## src/rtl/txf_pkg.sv

```systemverilog
// Shared constants, frame layout offsets and FSM state type for the telemetry frame builder.
package txf_pkg;
    localparam int          PAYLOAD   = 15;
    localparam int          FRAME_LEN = PAYLOAD + 3;
    localparam logic [7:0]  SYNC      = 8'hA5;
    localparam logic [5:0]  GAP       = 6'd63;

    localparam int OFS_SYNC = 0;
    localparam int OFS_CYC  = 1;
    localparam int OFS_PAY  = 2;
    localparam int OFS_CSUM = FRAME_LEN - 1;

    typedef enum logic [2:0] {
        IDLE    = 3'd0,
        SUM     = 3'd1,
        ARM     = 3'd2,
        SEND    = 3'd3,
        RELEASE = 3'd4
    } txf_state_e;
endpackage

```

## src/rtl/txf_bank.sv

```systemverilog
// Two payload banks with a select bit: the active bank is read by the transmitter,
// the shadow bank is written by the host and read by the checksum engine.
module txf_bank
    import txf_pkg::*;
(
    input  logic       clk,
    input  logic       reset,
    input  logic       i_wr_en,
    input  logic [3:0] i_wr_addr,
    input  logic [7:0] i_wr_data,
    input  logic       i_swap,
    input  logic [3:0] i_act_addr,
    output logic [7:0] o_act_data,
    input  logic [3:0] i_shd_addr,
    output logic [7:0] o_shd_data,
    output logic       o_sel
);
    logic [7:0] r_mem [2][PAYLOAD];
    logic       r_sel;
    logic       w_wr_bank;
    logic       w_wr_ok;

    // On the swap edge the outgoing active bank becomes the new shadow, so a write
    // landing then goes there and never disturbs the frame being armed.
    assign w_wr_bank = i_swap ? r_sel : ~r_sel;
    assign w_wr_ok   = i_wr_en && (32'(i_wr_addr) < PAYLOAD);

    always_ff @(posedge clk or posedge reset) begin
        if (reset) begin
            r_sel <= 1'b0;
            for (int b = 0; b < 2; b++) begin
                for (int i = 0; i < PAYLOAD; i++) begin
                    r_mem[b][i] <= 8'h00;
                end
            end
        end else begin
            if (i_swap) begin
                r_sel <= ~r_sel;
            end
            if (w_wr_ok) begin
                r_mem[w_wr_bank][i_wr_addr] <= i_wr_data;
            end
        end
    end

    assign o_act_data = (32'(i_act_addr) < PAYLOAD) ? r_mem[r_sel][i_act_addr] : 8'h00;
    assign o_shd_data = (32'(i_shd_addr) < PAYLOAD) ? r_mem[~r_sel][i_shd_addr] : 8'h00;
    assign o_sel      = r_sel;
endmodule

```

## src/rtl/tx_frame_builder.sv

```systemverilog
// Double-buffered telemetry frame source for the RS485 transmitter: checksums the shadow
// bank on commit, swaps it active, requests transfer and enforces an inter-frame gap.
module tx_frame_builder
    import txf_pkg::*;
(
    input  logic       clk,
    input  logic       reset,
    input  logic       wr_en,
    input  logic [3:0] wr_addr,
    input  logic [7:0] wr_data,
    input  logic       commit,
    input  logic [4:0] tx_addr,
    output logic [7:0] tx_data,
    output logic       rq,
    output logic [4:0] cycle_id,
    output logic       busy,
    output logic       overrun
);
    txf_state_e r_state;
    logic       r_pending;
    logic       r_overrun;
    logic       r_rq;
    logic [4:0] r_cyc;
    logic [3:0] r_idx;
    logic [7:0] r_acc;
    logic [7:0] r_csum [2];
    logic [5:0] r_gap;

    logic       w_sel;
    logic       w_swap;
    logic [3:0] w_act_addr;
    logic [7:0] w_act_data;
    logic [7:0] w_shd_data;
    logic [4:0] w_cyc_next;

    assign w_swap     = (r_state == ARM);
    assign w_act_addr = 4'(tx_addr - 5'(OFS_PAY));
    assign w_cyc_next = r_cyc + 5'd1;

    txf_bank u_bank (
        .clk        (clk),
        .reset      (reset),
        .i_wr_en    (wr_en),
        .i_wr_addr  (wr_addr),
        .i_wr_data  (wr_data),
        .i_swap     (w_swap),
        .i_act_addr (w_act_addr),
        .o_act_data (w_act_data),
        .i_shd_addr (r_idx),
        .o_shd_data (w_shd_data),
        .o_sel      (w_sel)
    );

    always_ff @(posedge clk or posedge reset) begin
        if (reset) begin
            r_state   <= IDLE;
            r_pending <= 1'b0;
            r_overrun <= 1'b0;
            r_rq      <= 1'b0;
            r_cyc     <= 5'd0;
            r_idx     <= 4'd0;
            r_acc     <= 8'h00;
            r_csum[0] <= 8'h00;
            r_csum[1] <= 8'h00;
            r_gap     <= 6'd0;
        end else begin
            if (commit && (r_state != IDLE)) begin
                r_pending <= 1'b1;
                if (r_pending) begin
                    r_overrun <= 1'b1;
                end
            end
            case (r_state)
                IDLE: begin
                    if (commit || r_pending) begin
                        r_pending <= 1'b0;
                        r_idx     <= 4'd0;
                        // Seed with the header bytes the frame will carry after the swap.
                        r_acc     <= SYNC + {3'b000, w_cyc_next};
                        r_state   <= SUM;
                    end
                end
                SUM: begin
                    r_acc <= r_acc + w_shd_data;
                    r_idx <= r_idx + 4'd1;
                    if (r_idx == 4'(PAYLOAD - 1)) begin
                        r_state <= ARM;
                    end
                end
                ARM: begin
                    r_cyc          <= w_cyc_next;
                    r_csum[~w_sel] <= r_acc;
                    r_rq           <= 1'b1;
                    r_state        <= SEND;
                end
                SEND: begin
                    if (tx_addr == 5'(FRAME_LEN)) begin
                        r_rq    <= 1'b0;
                        r_gap   <= 6'd0;
                        r_state <= RELEASE;
                    end
                end
                RELEASE: begin
                    r_gap <= r_gap + 6'd1;
                    if (r_gap == GAP - 6'd1) begin
                        r_state <= IDLE;
                    end
                end
                default: r_state <= IDLE;
            endcase
        end
    end

    always_comb begin
        tx_data = 8'hFF;
        if (tx_addr == 5'(OFS_SYNC)) begin
            tx_data = SYNC;
        end else if (tx_addr == 5'(OFS_CYC)) begin
            tx_data = {3'b000, r_cyc};
        end else if (tx_addr < 5'(OFS_CSUM)) begin
            tx_data = w_act_data;
        end else if (tx_addr == 5'(OFS_CSUM)) begin
            tx_data = r_csum[w_sel];
        end
    end

    assign rq       = r_rq;
    assign cycle_id = r_cyc;
    assign busy     = (r_state != IDLE);
    assign overrun  = r_overrun;
endmodule

```

## config.mk

```make
export PLATFORM = asap7
export DESIGN_NAME = tx_frame_builder
export DESIGN_NICKNAME = d
export VERILOG_FILES = /design/src/rtl/txf_pkg.sv /design/src/rtl/txf_bank.sv /design/src/rtl/tx_frame_builder.sv
export SDC_FILE = /design/constraint.sdc
export NUM_CORES = 1
export LEC_CHECK = 0
export ABC_CLOCK_PERIOD_IN_PS = 940
export BUFFER_PORTS_ARGS = -buffer_cell BUFx2_ASAP7_75t_R
export CORE_AREA = 3 3 37.9 20.7
export CORNER = TC
export CTS_BUF_LIST = BUFx16f_ASAP7_75t_R
export CTS_CLUSTER_DIAMETER = 5
export DETAILED_ROUTE_END_ITERATION = 7
export DIE_AREA = 0 0 40.9 23.7
export PLACE_DENSITY = 0.62
export REMOVE_ABC_BUFFERS = 1
export SYNTH_ARGS = -nofsm -noshare
export SYNTH_HDL_FRONTEND = slang
export SYNTH_SLANG_ARGS = --single-unit
```

## constraint.sdc

```tcl
# times in ps, capacitances in fF
create_clock -name clk -period 940 [get_ports clk]
set_input_delay 47 -clock clk [delete_from_list [all_inputs] [get_ports clk]]
set_output_delay 47 -clock clk [all_outputs]
set_load 0.5 [all_outputs]
```

* Word-level counts from Yosys, hierarchy flattened
Index checks and enable logic that the tools add are counted.
Storage, ports and cells: register bits after elaboration 286, bits in latches 0, bits in writable memories 0, bits in read-only memories 0, input port bits 21, logic and storage cells 143, memories kept 0
Cells by class: $add $sub $neg 6, multipliers 0, divide/modulo/power cells 0, magnitude comparators 13, equality and inequality tests 13, shifts and indexed selects 0, multiplexer cells 46, bitwise operators 7, reduce and logical (&&, ||, !) cells 17
Operators by type and width (number):
- 2-to-1 mux 120 bit | 7
- bitwise mux 240 bit | 1
- 2-to-1 mux 8 bit | 16
- demux 120 bit (select 1 bit) | 1
- binary-select mux 8 bit (select 4 bit) | 2
- demux 8 bit (select 4 bit) | 1
- bitwise mux 16 bit | 1
- one-hot mux 8 bit (2 select lines) | 1
- >= comparator 5 bit (second input constant) | 3
- NOT 4 -> 5 bit | 3
- one-hot mux 3 bit (5 select lines) | 1
- less-than comparator 4 bit (second input constant) | 3
- 2-to-1 mux 3 bit | 4
- one-hot mux 6 bit (2 select lines) | 1
- == test 5 bit (second input constant) | 2
- adder 8 x 5 -> 8 bit (first input constant) | 1
- adder 8 bit | 1
- demux 8 bit (select 1 bit) | 1
- != test 2 bit (second input constant) | 4
- one-hot mux 4 bit (2 select lines) | 1
- AND reduction 2 bit | 4
- adder 6 x 1 -> 6 bit (second input constant) | 1
- == test 3 x 2 -> 1 bit (second input constant) | 2
- == test 6 bit (second input constant) | 1
- other kinds (24) | 39

* Longest topological paths before layout
Gate-level depths: netlist of the first run.
depth in word-level cells 11, depth in mapped cells 18, mapped depth without buffers 15

* Hierarchy
Synthesis of the first run repeated with hierarchy kept, for this count alone.
Unflattened totals: cell total of the unflattened synthesis 2083, area, all modules 272.704 um2
Modules (own cells, without submodules):
- txf_bank | times used 1, cells an instance 1747, area each 228.381 um2, sequential area each 91.358 um2
- tx_frame_builder | times used 1, cells an instance 336, area each 44.323 um2, sequential area each 17.059 um2

* Worst setup path before layout of the first run
No wires, ideal clock.
kind reg-to-reg, start register u_bank.r_sel (netlist: u_bank.o_sel), end register r_acc[6], arrival 491.8 ps, data required time 912.4 ps, path slack 420.6 ps, stages on the path, launching flop included 18, clock period less this slack 519.4 ps, cell sequence DFFASRHQNx1 -> BUFx6f -> BUFx12f -> BUFx4f -> OA211x2 -> OR3x1 -> OA211x2 -> OR3x1 -> NAND2x1 -> FAx1 -> INVx1 -> MAJx2 -> MAJx2 -> MAJx2 -> MAJx2 -> XOR2x2 -> AO21x1 -> AOI22x1
Between the ends: cells in the longest elaborated chain, start to end 11
Ends and longest elaborated chain:
- from (decl) | line txf_bank.sv:19 | logic r_sel;
- from (signal assigned) | line txf_bank.sv:38 | r_sel <= ~r_sel;
- NOT 1 bit | line txf_bank.sv:47 | assign o_shd_data = (32'(i_shd_addr) < PAYLOAD) ? r_mem[~r_sel][i_shd_addr] : 8'h00;
- NOT 1 -> 2 bit | line txf_bank.sv:47
- 2-to-1 mux 120 bit (not written as such) (3 in series) | line txf_bank.sv:47
- binary-select mux 8 bit (select 4 bit) | line txf_bank.sv:47
- 2-to-1 mux 8 bit (not written as such) (2 in series) | line txf_bank.sv:47
- 2-to-1 mux 8 bit | line txf_bank.sv:47
- adder 8 bit | line tx_frame_builder.sv:84 | r_acc <= r_acc + w_shd_data;
- one-hot mux 8 bit (2 select lines) | line tx_frame_builder.sv:73 | case (r_state)
- to (signal assigned) | line tx_frame_builder.sv:79 | r_acc <= SYNC + {3'b000, w_cyc_next};
- to (signal assigned) | line tx_frame_builder.sv:84
- to (decl) | line tx_frame_builder.sv:25 | logic [7:0] r_acc;
No other way between the ends. The select of a mux whose other input is x is not followed. A chain may end at the register's enable or synchronous reset.

* Worst setup path in the final report of the first run
Ends and elaborated chain as after synthesis.

==> results.yml, run 1 <==
timing:
  skew_ps: 9.449
  timing.setup.tns_ps: 0
  report.final.setup_viol: 0
  worst_slew_pin_slew_ps: 258.3
  period_needed_ps: 736.4
  fmax_ghz: 1.358
  fin_crit_sh: 0.7835
  hold_viol_final: 0
  rsz0062_at_grt: "no"
  relSlewSlack: 0.1928
  slew_viol_final: 0
detailed_routing:
  drt_pass1_iterations: 4
  post_drt_wl_per_cell_um: 2.951
  drt_first_iter_violations: 618
  vias_per_cell: 8.304
  drc_errors: 0
  via_count: 20203
  ant_nets: 0
  wirelength_um: 7180
floorplanning:
  rows: 64
  start_util: 0.4505
  core_um2: 601.9
  dieWidth_um: 40.90
  die_h_um: 23.70
  io_pins: 37
  die_area_um2: 969.3
setup_path:
  criticalPathCategory: "flip-flop to flip-flop"
  worstSetupEndpointType: "flip-flop"
  worstSetupStartpointType: "flip-flop"
  ff2ff_setup_slack_ps: 204
  critical_path_required_ps: 990
  crit_fanout: 185
  arrival_ps: 786
finish:
  num-nets-final: 2270
  num_antenna_cells: 0
  syn_to_final_growth_pct: 8.222
  final_layout_size_suffix_gt1_frac: 0.3121
  fillerInstances: 3133
  final_cell_area_um2: 293.4
grt:
  grt_pass1_vias: 16684
  grt-ovfl-total: 0
  grt_pass1_wl_um: 10400
  grt_max_degree: 186
  track_usage: 0.08584
run_status:
  status: "completed"
placed_design:
  hpwl_um: 4697
  gp_congestion: 0.5918
  placed_area_um2: 277.8
  port-buffer-count: 36
power_and_ir_drop:
  p_leak_nw: 218.3
  swShare: 0.3805
  power_density_nw_per_um2: 7458
  combPwrFrac: 0.487
  p_seq_frac: 0.297
  p_int_mw: 1.355
  p_switching_uw: 832.5
  clockPowerShare: 0.216
  vdd_drop_max_mv: 3.622
yosys:
  synth_top_flop_cell: "DFFASRHQNx1"
  ys_ff_latch: 286
  yosysSeqAreaShare: 0.3999
  avgSynthCellArea_um2: 0.1313
  synth_cells: 2065
  yosysWarningCount: 1
  netlist_area_um2: 271.1
  synth.distinct_cells: 46
  async_flop_share: 1.000
cts:
  clockRootBuffer: "BUFx16f"
  clock-sinks: 286
  cts_resized: 0
  clockBufferDepth: 3
  numCtsBuffers: 36
  clk_pin_slew_ps: 13
  worstSkewPairLatency_ps: 77
  cts_tree: "built"
  cts_max_level: 2
worst_hold_path:
  hold_class: "input port to flip-flop"
job:
  maxCapViolCount: 0
layer usage:
metal / wire (µm) / up-vias / GRT usage
M1: - / 7088 / -
M2: 2783 / 11609 / 0.2155
M5: 147 / 10 / 0.01330
M3: 3186 / 1374 / 0.1562
M7: 0 / - / 0
M4: 1049 / 122 / 0.03453
M6: 13 / 0 / 0
final timing paths:
check / cells after the start / endpoint / start
worst max-delay path: 16 / r_acc[6] / u_bank.o_sel
worst min-delay path: 4 / overrun / commit
worst max register to register: 16 / r_acc[6] / u_bank.o_sel
worst min register to register: 1 / overrun / overrun
max in group asynchronous: 4 / u_bank.r_mem[162] / reset
min in group asynchronous: 3 / r_csum[5] / reset
cell usage in the layout, fill, tap and decap left out, types with 3 or more instances in the layout:
cell / instances
AO32x1: 10
AO31x2: 3
XNOR2x2: 13
DFFASRHQNx1: 286
OR3x1: 70
NAND2x1: 466
MAJx2: 5
INVx3: 5
AO21x1: 110
BUFx2: 36
AOI21x1: 9
AND4x1: 3
AND3x1: 15
OR2x2: 13
AO221x1: 22
NOR2x1: 61
OR4x1: 31
OA21x2: 326
TIEHIx1: 286
INVx4: 5
INVx1: 172
OA33x2: 4
XOR2x2: 3
BUFx3: 9
OAI21x1: 9
OR5x1: 3
AND2x2: 21
BUFx16f: 37
CKINVDCx5p33: 3
BUFx6f: 5
OA211x2: 193
INVx2: 7
synthesized netlist by cell type (2+ instances only):
library cell | number | share of area
OA211x2 | 193 | 0.083
MAJx2 | 5 | 0.0024
BUFx6f | 3 | 0.0016
OA33x2 | 4 | 0.0022
XNOR2x2 | 13 | 0.0077
OAI21x1 | 9 | 0.0039
OR5x1 | 3 | 0.0013
BUFx12f | 2 | 0.0019
AO221x1 | 22 | 0.012
OA31x2 | 2 | 0.0016
OR2x2 | 13 | 0.0042
AO22x1 | 2 | 0.00097
AOI211x1 | 2 | 0.0013
AND2x2 | 21 | 0.0068
AND4x1 | 3 | 0.0011
INVx2 | 2 | 0.00043
BUFx2 | 173 | 0.047
AOI22x1 | 2 | 0.0011
XOR2x2 | 3 | 0.0018
NOR2x1 | 61 | 0.020
OR4x1 | 31 | 0.012
AOI21x1 | 9 | 0.0039
AO32x1 | 10 | 0.0043
OA22x2 | 2 | 0.0011
AO31x2 | 3 | 0.0026
DFFASRHQNx1 | 286 | 0.40
NAND2x1 | 466 | 0.15
BUFx4f | 3 | 0.0013
OR3x1 | 70 | 0.023
INVx1 | 174 | 0.028
BUFx3 | 10 | 0.0032
AO21x1 | 110 | 0.035
AND3x1 | 15 | 0.0048
OA21x2 | 326 | 0.12
flip-flops by register name, indices dropped and copies added (netlist names), 3 cells and up:
| signal | count |
|---|---|
| r_idx | 4 |
| r_csum | 16 |
| cycle_id | 5 |
| r_gap | 6 |
| r_acc | 8 |
| u_bank.r_mem | 240 |
| r_state | 3 |
final cells by class:
cell class,instances,area (µm²),area share
clock buffers,37,11.87,0.04045
well taps,161,4.695,0.01600
tie cells,286,12.51,0.04263
inverters,176,7.800,0.02658
flip-flops and latches,286,108.4,0.3695
repair buffers,51,4.345,0.01481
clock inverters,25,3.645,0.01242
multi-input cells,1411,140.1,0.4776
through the flow:
step	total power, mW	util	hold slack (ps)	worst slack [ps]	instances
floorplan	1.659	-	53.68	-1195	2159
global placement	1.696	0.4616	55.69	240.2	2370
detailed placement	1.701	0.4616	55.97	240.4	2370
CTS	2.175	0.4875	0.4974	240.7	2433
global route	2.253	0.4875	2.612	204.6	2433
finish	2.188	0.4875	5.945	203.6	2433
logic make-up after synthesis:
kind of cell    count (synthesis)  share of synthesized area
compound gates                701                     0.2790
simple gates                  687                     0.2246
buf+inv                       367                    0.08308
fa+ha+maj                       6                   0.003173
other cells                     1                  0.0001613
xor+xnor                       17                    0.01011
flops                         286                     0.3999
timing repair:
item,CTS,global route
setup buffers,0,0
hold buffers,1,0
endpoints found under the hold margin,14,0
power by group through the flow:
stage                     Clock (mW)  Sequential (mW)  Combinational [mW]
final                          0.473            0.649                1.07
after global routing           0.491            0.657                1.11
after CTS                      0.475            0.649                1.05
after detailed placement           0            0.653                1.05
after global placement             0            0.655                1.04
after floorplan                    0            0.718               0.942
critical path, cell delays in order, from the launching register on:
cell         delay, ps
DFFASRHQNx1         70
BUFx10              52
BUFx6f              87
OA211x2             78
OA21x2              25
OR4x1               41
AO33x2              52
INVx1               17
FAx1                20
INVx1               21
MAJx2               30
MAJx2               27
MAJx2               25
MAJx2               24
XOR2x2              29
AO21x1              23
AOI22x1             15
(Power assumes the default switching activity.)
==> inputs of run 2 (changes only) <==
--- a/config.mk
+++ b/config.mk
@@ -5,7 +5,7 @@
 export SDC_FILE = /design/constraint.sdc
 export NUM_CORES = 1
 export LEC_CHECK = 0
-export ABC_CLOCK_PERIOD_IN_PS = 940
+export ABC_CLOCK_PERIOD_IN_PS = 620
 export BUFFER_PORTS_ARGS = -buffer_cell BUFx2_ASAP7_75t_R
 export CORE_AREA = 3 3 37.9 20.7
 export CORNER = TC
@@ -13,7 +13,7 @@
 export CTS_CLUSTER_DIAMETER = 5
 export DETAILED_ROUTE_END_ITERATION = 7
 export DIE_AREA = 0 0 40.9 23.7
-export PLACE_DENSITY = 0.62
+export PLACE_DENSITY = 0.65
 export REMOVE_ABC_BUFFERS = 1
 export SYNTH_ARGS = -nofsm -noshare
 export SYNTH_HDL_FRONTEND = slang
==> constraint.sdc (replaced) <==
# times in ps, capacitances in fF
create_clock -name clk -period 620 [get_ports clk]
set_input_delay 31 -clock clk [delete_from_list [all_inputs] [get_ports clk]]
set_output_delay 31 -clock clk [all_outputs]
set_load 0.5 [all_outputs]
==> run 2 against run 1 <==
Routed wire length rose by 1.0%. Die area did not move. Via count rose by 2.8%. Cell area rose by 0.38%. Combinational power rose by 53%. Clock skew fell by 1.1 ps. First-iteration DRC count fell by 9.7%. Non-clock buffer count rose by 17. Sequential power rose by 50%.
==> results.yml, run 2 (synthesis gave the netlist of run 1 again) <==
finish:
  regMostFlops: "u_bank.r_mem"
  fin_util: 0.4894
  layout_commonest_cell: "NAND2x1"
  num_antenna_cells: 0
  largest_reg_flops: 240
  final_layout_size_suffix_gt1_frac: 0.3167
  top_regs: "u_bank.r_mem (240), r_csum (16), r_acc (8)"
  fillerInstances: 3148
  layout_common_cells: "NAND2x1, OA21x2, DFFASRHQNx1, TIEHIx1, OA211x2"
  num-nets-final: 2285
  syn_to_final_growth_pct: 8.631
floorplanning:
  rows: 64
  start_util: 0.4505
  die_area_um2: 969.3
  core_um2: 601.9
  dieWidth_um: 40.90
  io_pins: 37
  die_h_um: 23.70
detailed_routing:
  drt_first_iter_violations: 558
  via_count: 20761
  ant_nets: 0
  drt_pass1_iterations: 4
  wirelength_um: 7254
  drc_errors: 0
  post_drt_wl_per_cell_um: 2.961
  vias_per_cell: 8.474
cts:
  clock-sinks: 286
  worstSkewPairLatency_ps: 77
  cts_resized: 0
  clockBufferDepth: 3
  cts_max_level: 2
  clk_pin_slew_ps: 13
  numCtsBuffers: 34
  cts_tree: "built"
  clockRootBuffer: "BUFx16f"
timing:
  fin_crit_sh: 0.9343
  fmax_ghz: 1.726
  hold_viol_final: 0
  period_needed_ps: 579.3
  rsz0062_at_grt: "no"
  holdWs_ps: 7.293
  slew_viol_final: 0
  worst_slew_pin_slew_ps: 203.2
  timing.setup.tns_ps: 0
  skew_ps: 8.351
  relSlewSlack: 0.3651
  report.final.setup_viol: 0
placed_design:
  gp_congestion: 0.5977
  port-buffer-count: 36
  hpwl_um: 4906
power_and_ir_drop:
  p_leak_nw: 219.7
  combPwrFrac: 0.496
  p_seq_frac: 0.295
  p_switching_mw: 1.277
  p_int_mw: 2.029
  power_mw: 3.306
  vdd_drop_max_mv: 4.822
  power_density_nw_per_um2: 11220
  clockPowerShare: 0.208
  swShare: 0.3862
grt:
  grt_pass1_vias: 16882
  grt_max_degree: 102
  grt-ovfl-total: 0
  track_usage: 0.08626
  grt_pass1_wl_um: 10490
worst_hold_path:
  hold_class: "input port to flip-flop"
  min_path_cells: 5
setup_path:
  critical-path-top-delay-family: "compound AO/OA/AOI/OAI gates"
  arrival_ps: 548
  crit_path_frequent_cell: "AO21x1"
  worstSetupEndpointType: "output port"
  crit_cells: 11
  cpPeakStageDelay_ps: 70
  reg2regPathDepth: 14
  cp_num_buf_inv: 3
  crit_fanout: 101
  cp_slowest_cell: "DFFASRHQNx1"
  worstSetupStartpointType: "flip-flop"
  path_cells: "BUFx10 > BUFx3 > OA211x2 > OA21x2 > OR4x1 > AND3x1 > AO21x1 > AO21x1 > AO21x1 > OA21x2 > BUFx2"
  critical_path_required_ps: 589
  criticalPathCategory: "flip-flop to output port"
job:
  maxCapViolCount: 0
run_status:
  status: "completed"
==> run 2: per-stage QoR <==
step / worst slack, ps / cells / cell area (µm²)
2_1_floorplan: -1515 / 2159 / 268.8
6_report: 40.72 / 2450 / 294.5
5_1_grt: 23.81 / 2450 / 294.5
3_5_place_dp: 54.06 / 2385 / 279.4
3_3_place_gp: 56.38 / 2385 / 279.4
4_1_cts: 46.69 / 2450 / 294.5
==> run 2: path summary, 6_finish.rpt <==
check	from	to	slack, ps
setup / recovery	u_bank.o_sel	tx_data[3]	41
setup reg to reg	u_bank.o_sel	r_acc[6]	42
max in group asynchronous	reset	u_bank.r_mem[196]	434
hold / removal	commit	overrun	7
min in group asynchronous	reset	u_bank.r_mem[46]	15
hold reg to reg	overrun	overrun	56
==> run 2: tightest hold or removal path, stage by stage <==
cell     delay, ps
BUFx2           15
BUFx2           17
INVx1            9
OR3x1           16
NAND2x1          7
==> run 2: what timing repair did <==
action	4_1_cts	5_1_grt
hold buffers	3	0
setup buffers	0	0
hold endpoints to repair	66	0
==> run 2: routing by layer <==
layer  GRT usage  vias up  part of all wire  routed length [µm]
M1             -     7120                 -                   -
M2        0.2188    11778              0.38                2754
M3        0.1517     1709              0.42                3082
M4       0.03787      143              0.17                1227
M5       0.01461        9             0.024                 173
M6             0        2            0.0021                  15
M7             0        -                 0                   0
==> run 2: area by class of cell <==
type	instances	area, µm²	share of cell area
Inverter	176	7.800	0.02648
Sequential cell	286	108.4	0.3681
Tap cell	161	4.695	0.01594
Timing Repair Buffer	68	6.094	0.02069
Clock buffer	34	10.91	0.03703
Tie cell	286	12.51	0.04247
Clock inverter	28	3.966	0.01346
Multi-Input combinational cell	1411	140.1	0.4758
==> run 2: power groups by stage <==
stage / Combinational, mW / Clock [mW] / Sequential (mW)
2_1_floorplan: 1.20 / 0 / 0.977
3_3_place_gp: 1.60 / 0 / 0.984
3_5_place_dp: 1.61 / 0 / 0.981
4_1_cts: 1.62 / 0.690 / 0.974
5_1_grt: 1.70 / 0.713 / 0.987
6_report: 1.64 / 0.689 / 0.976
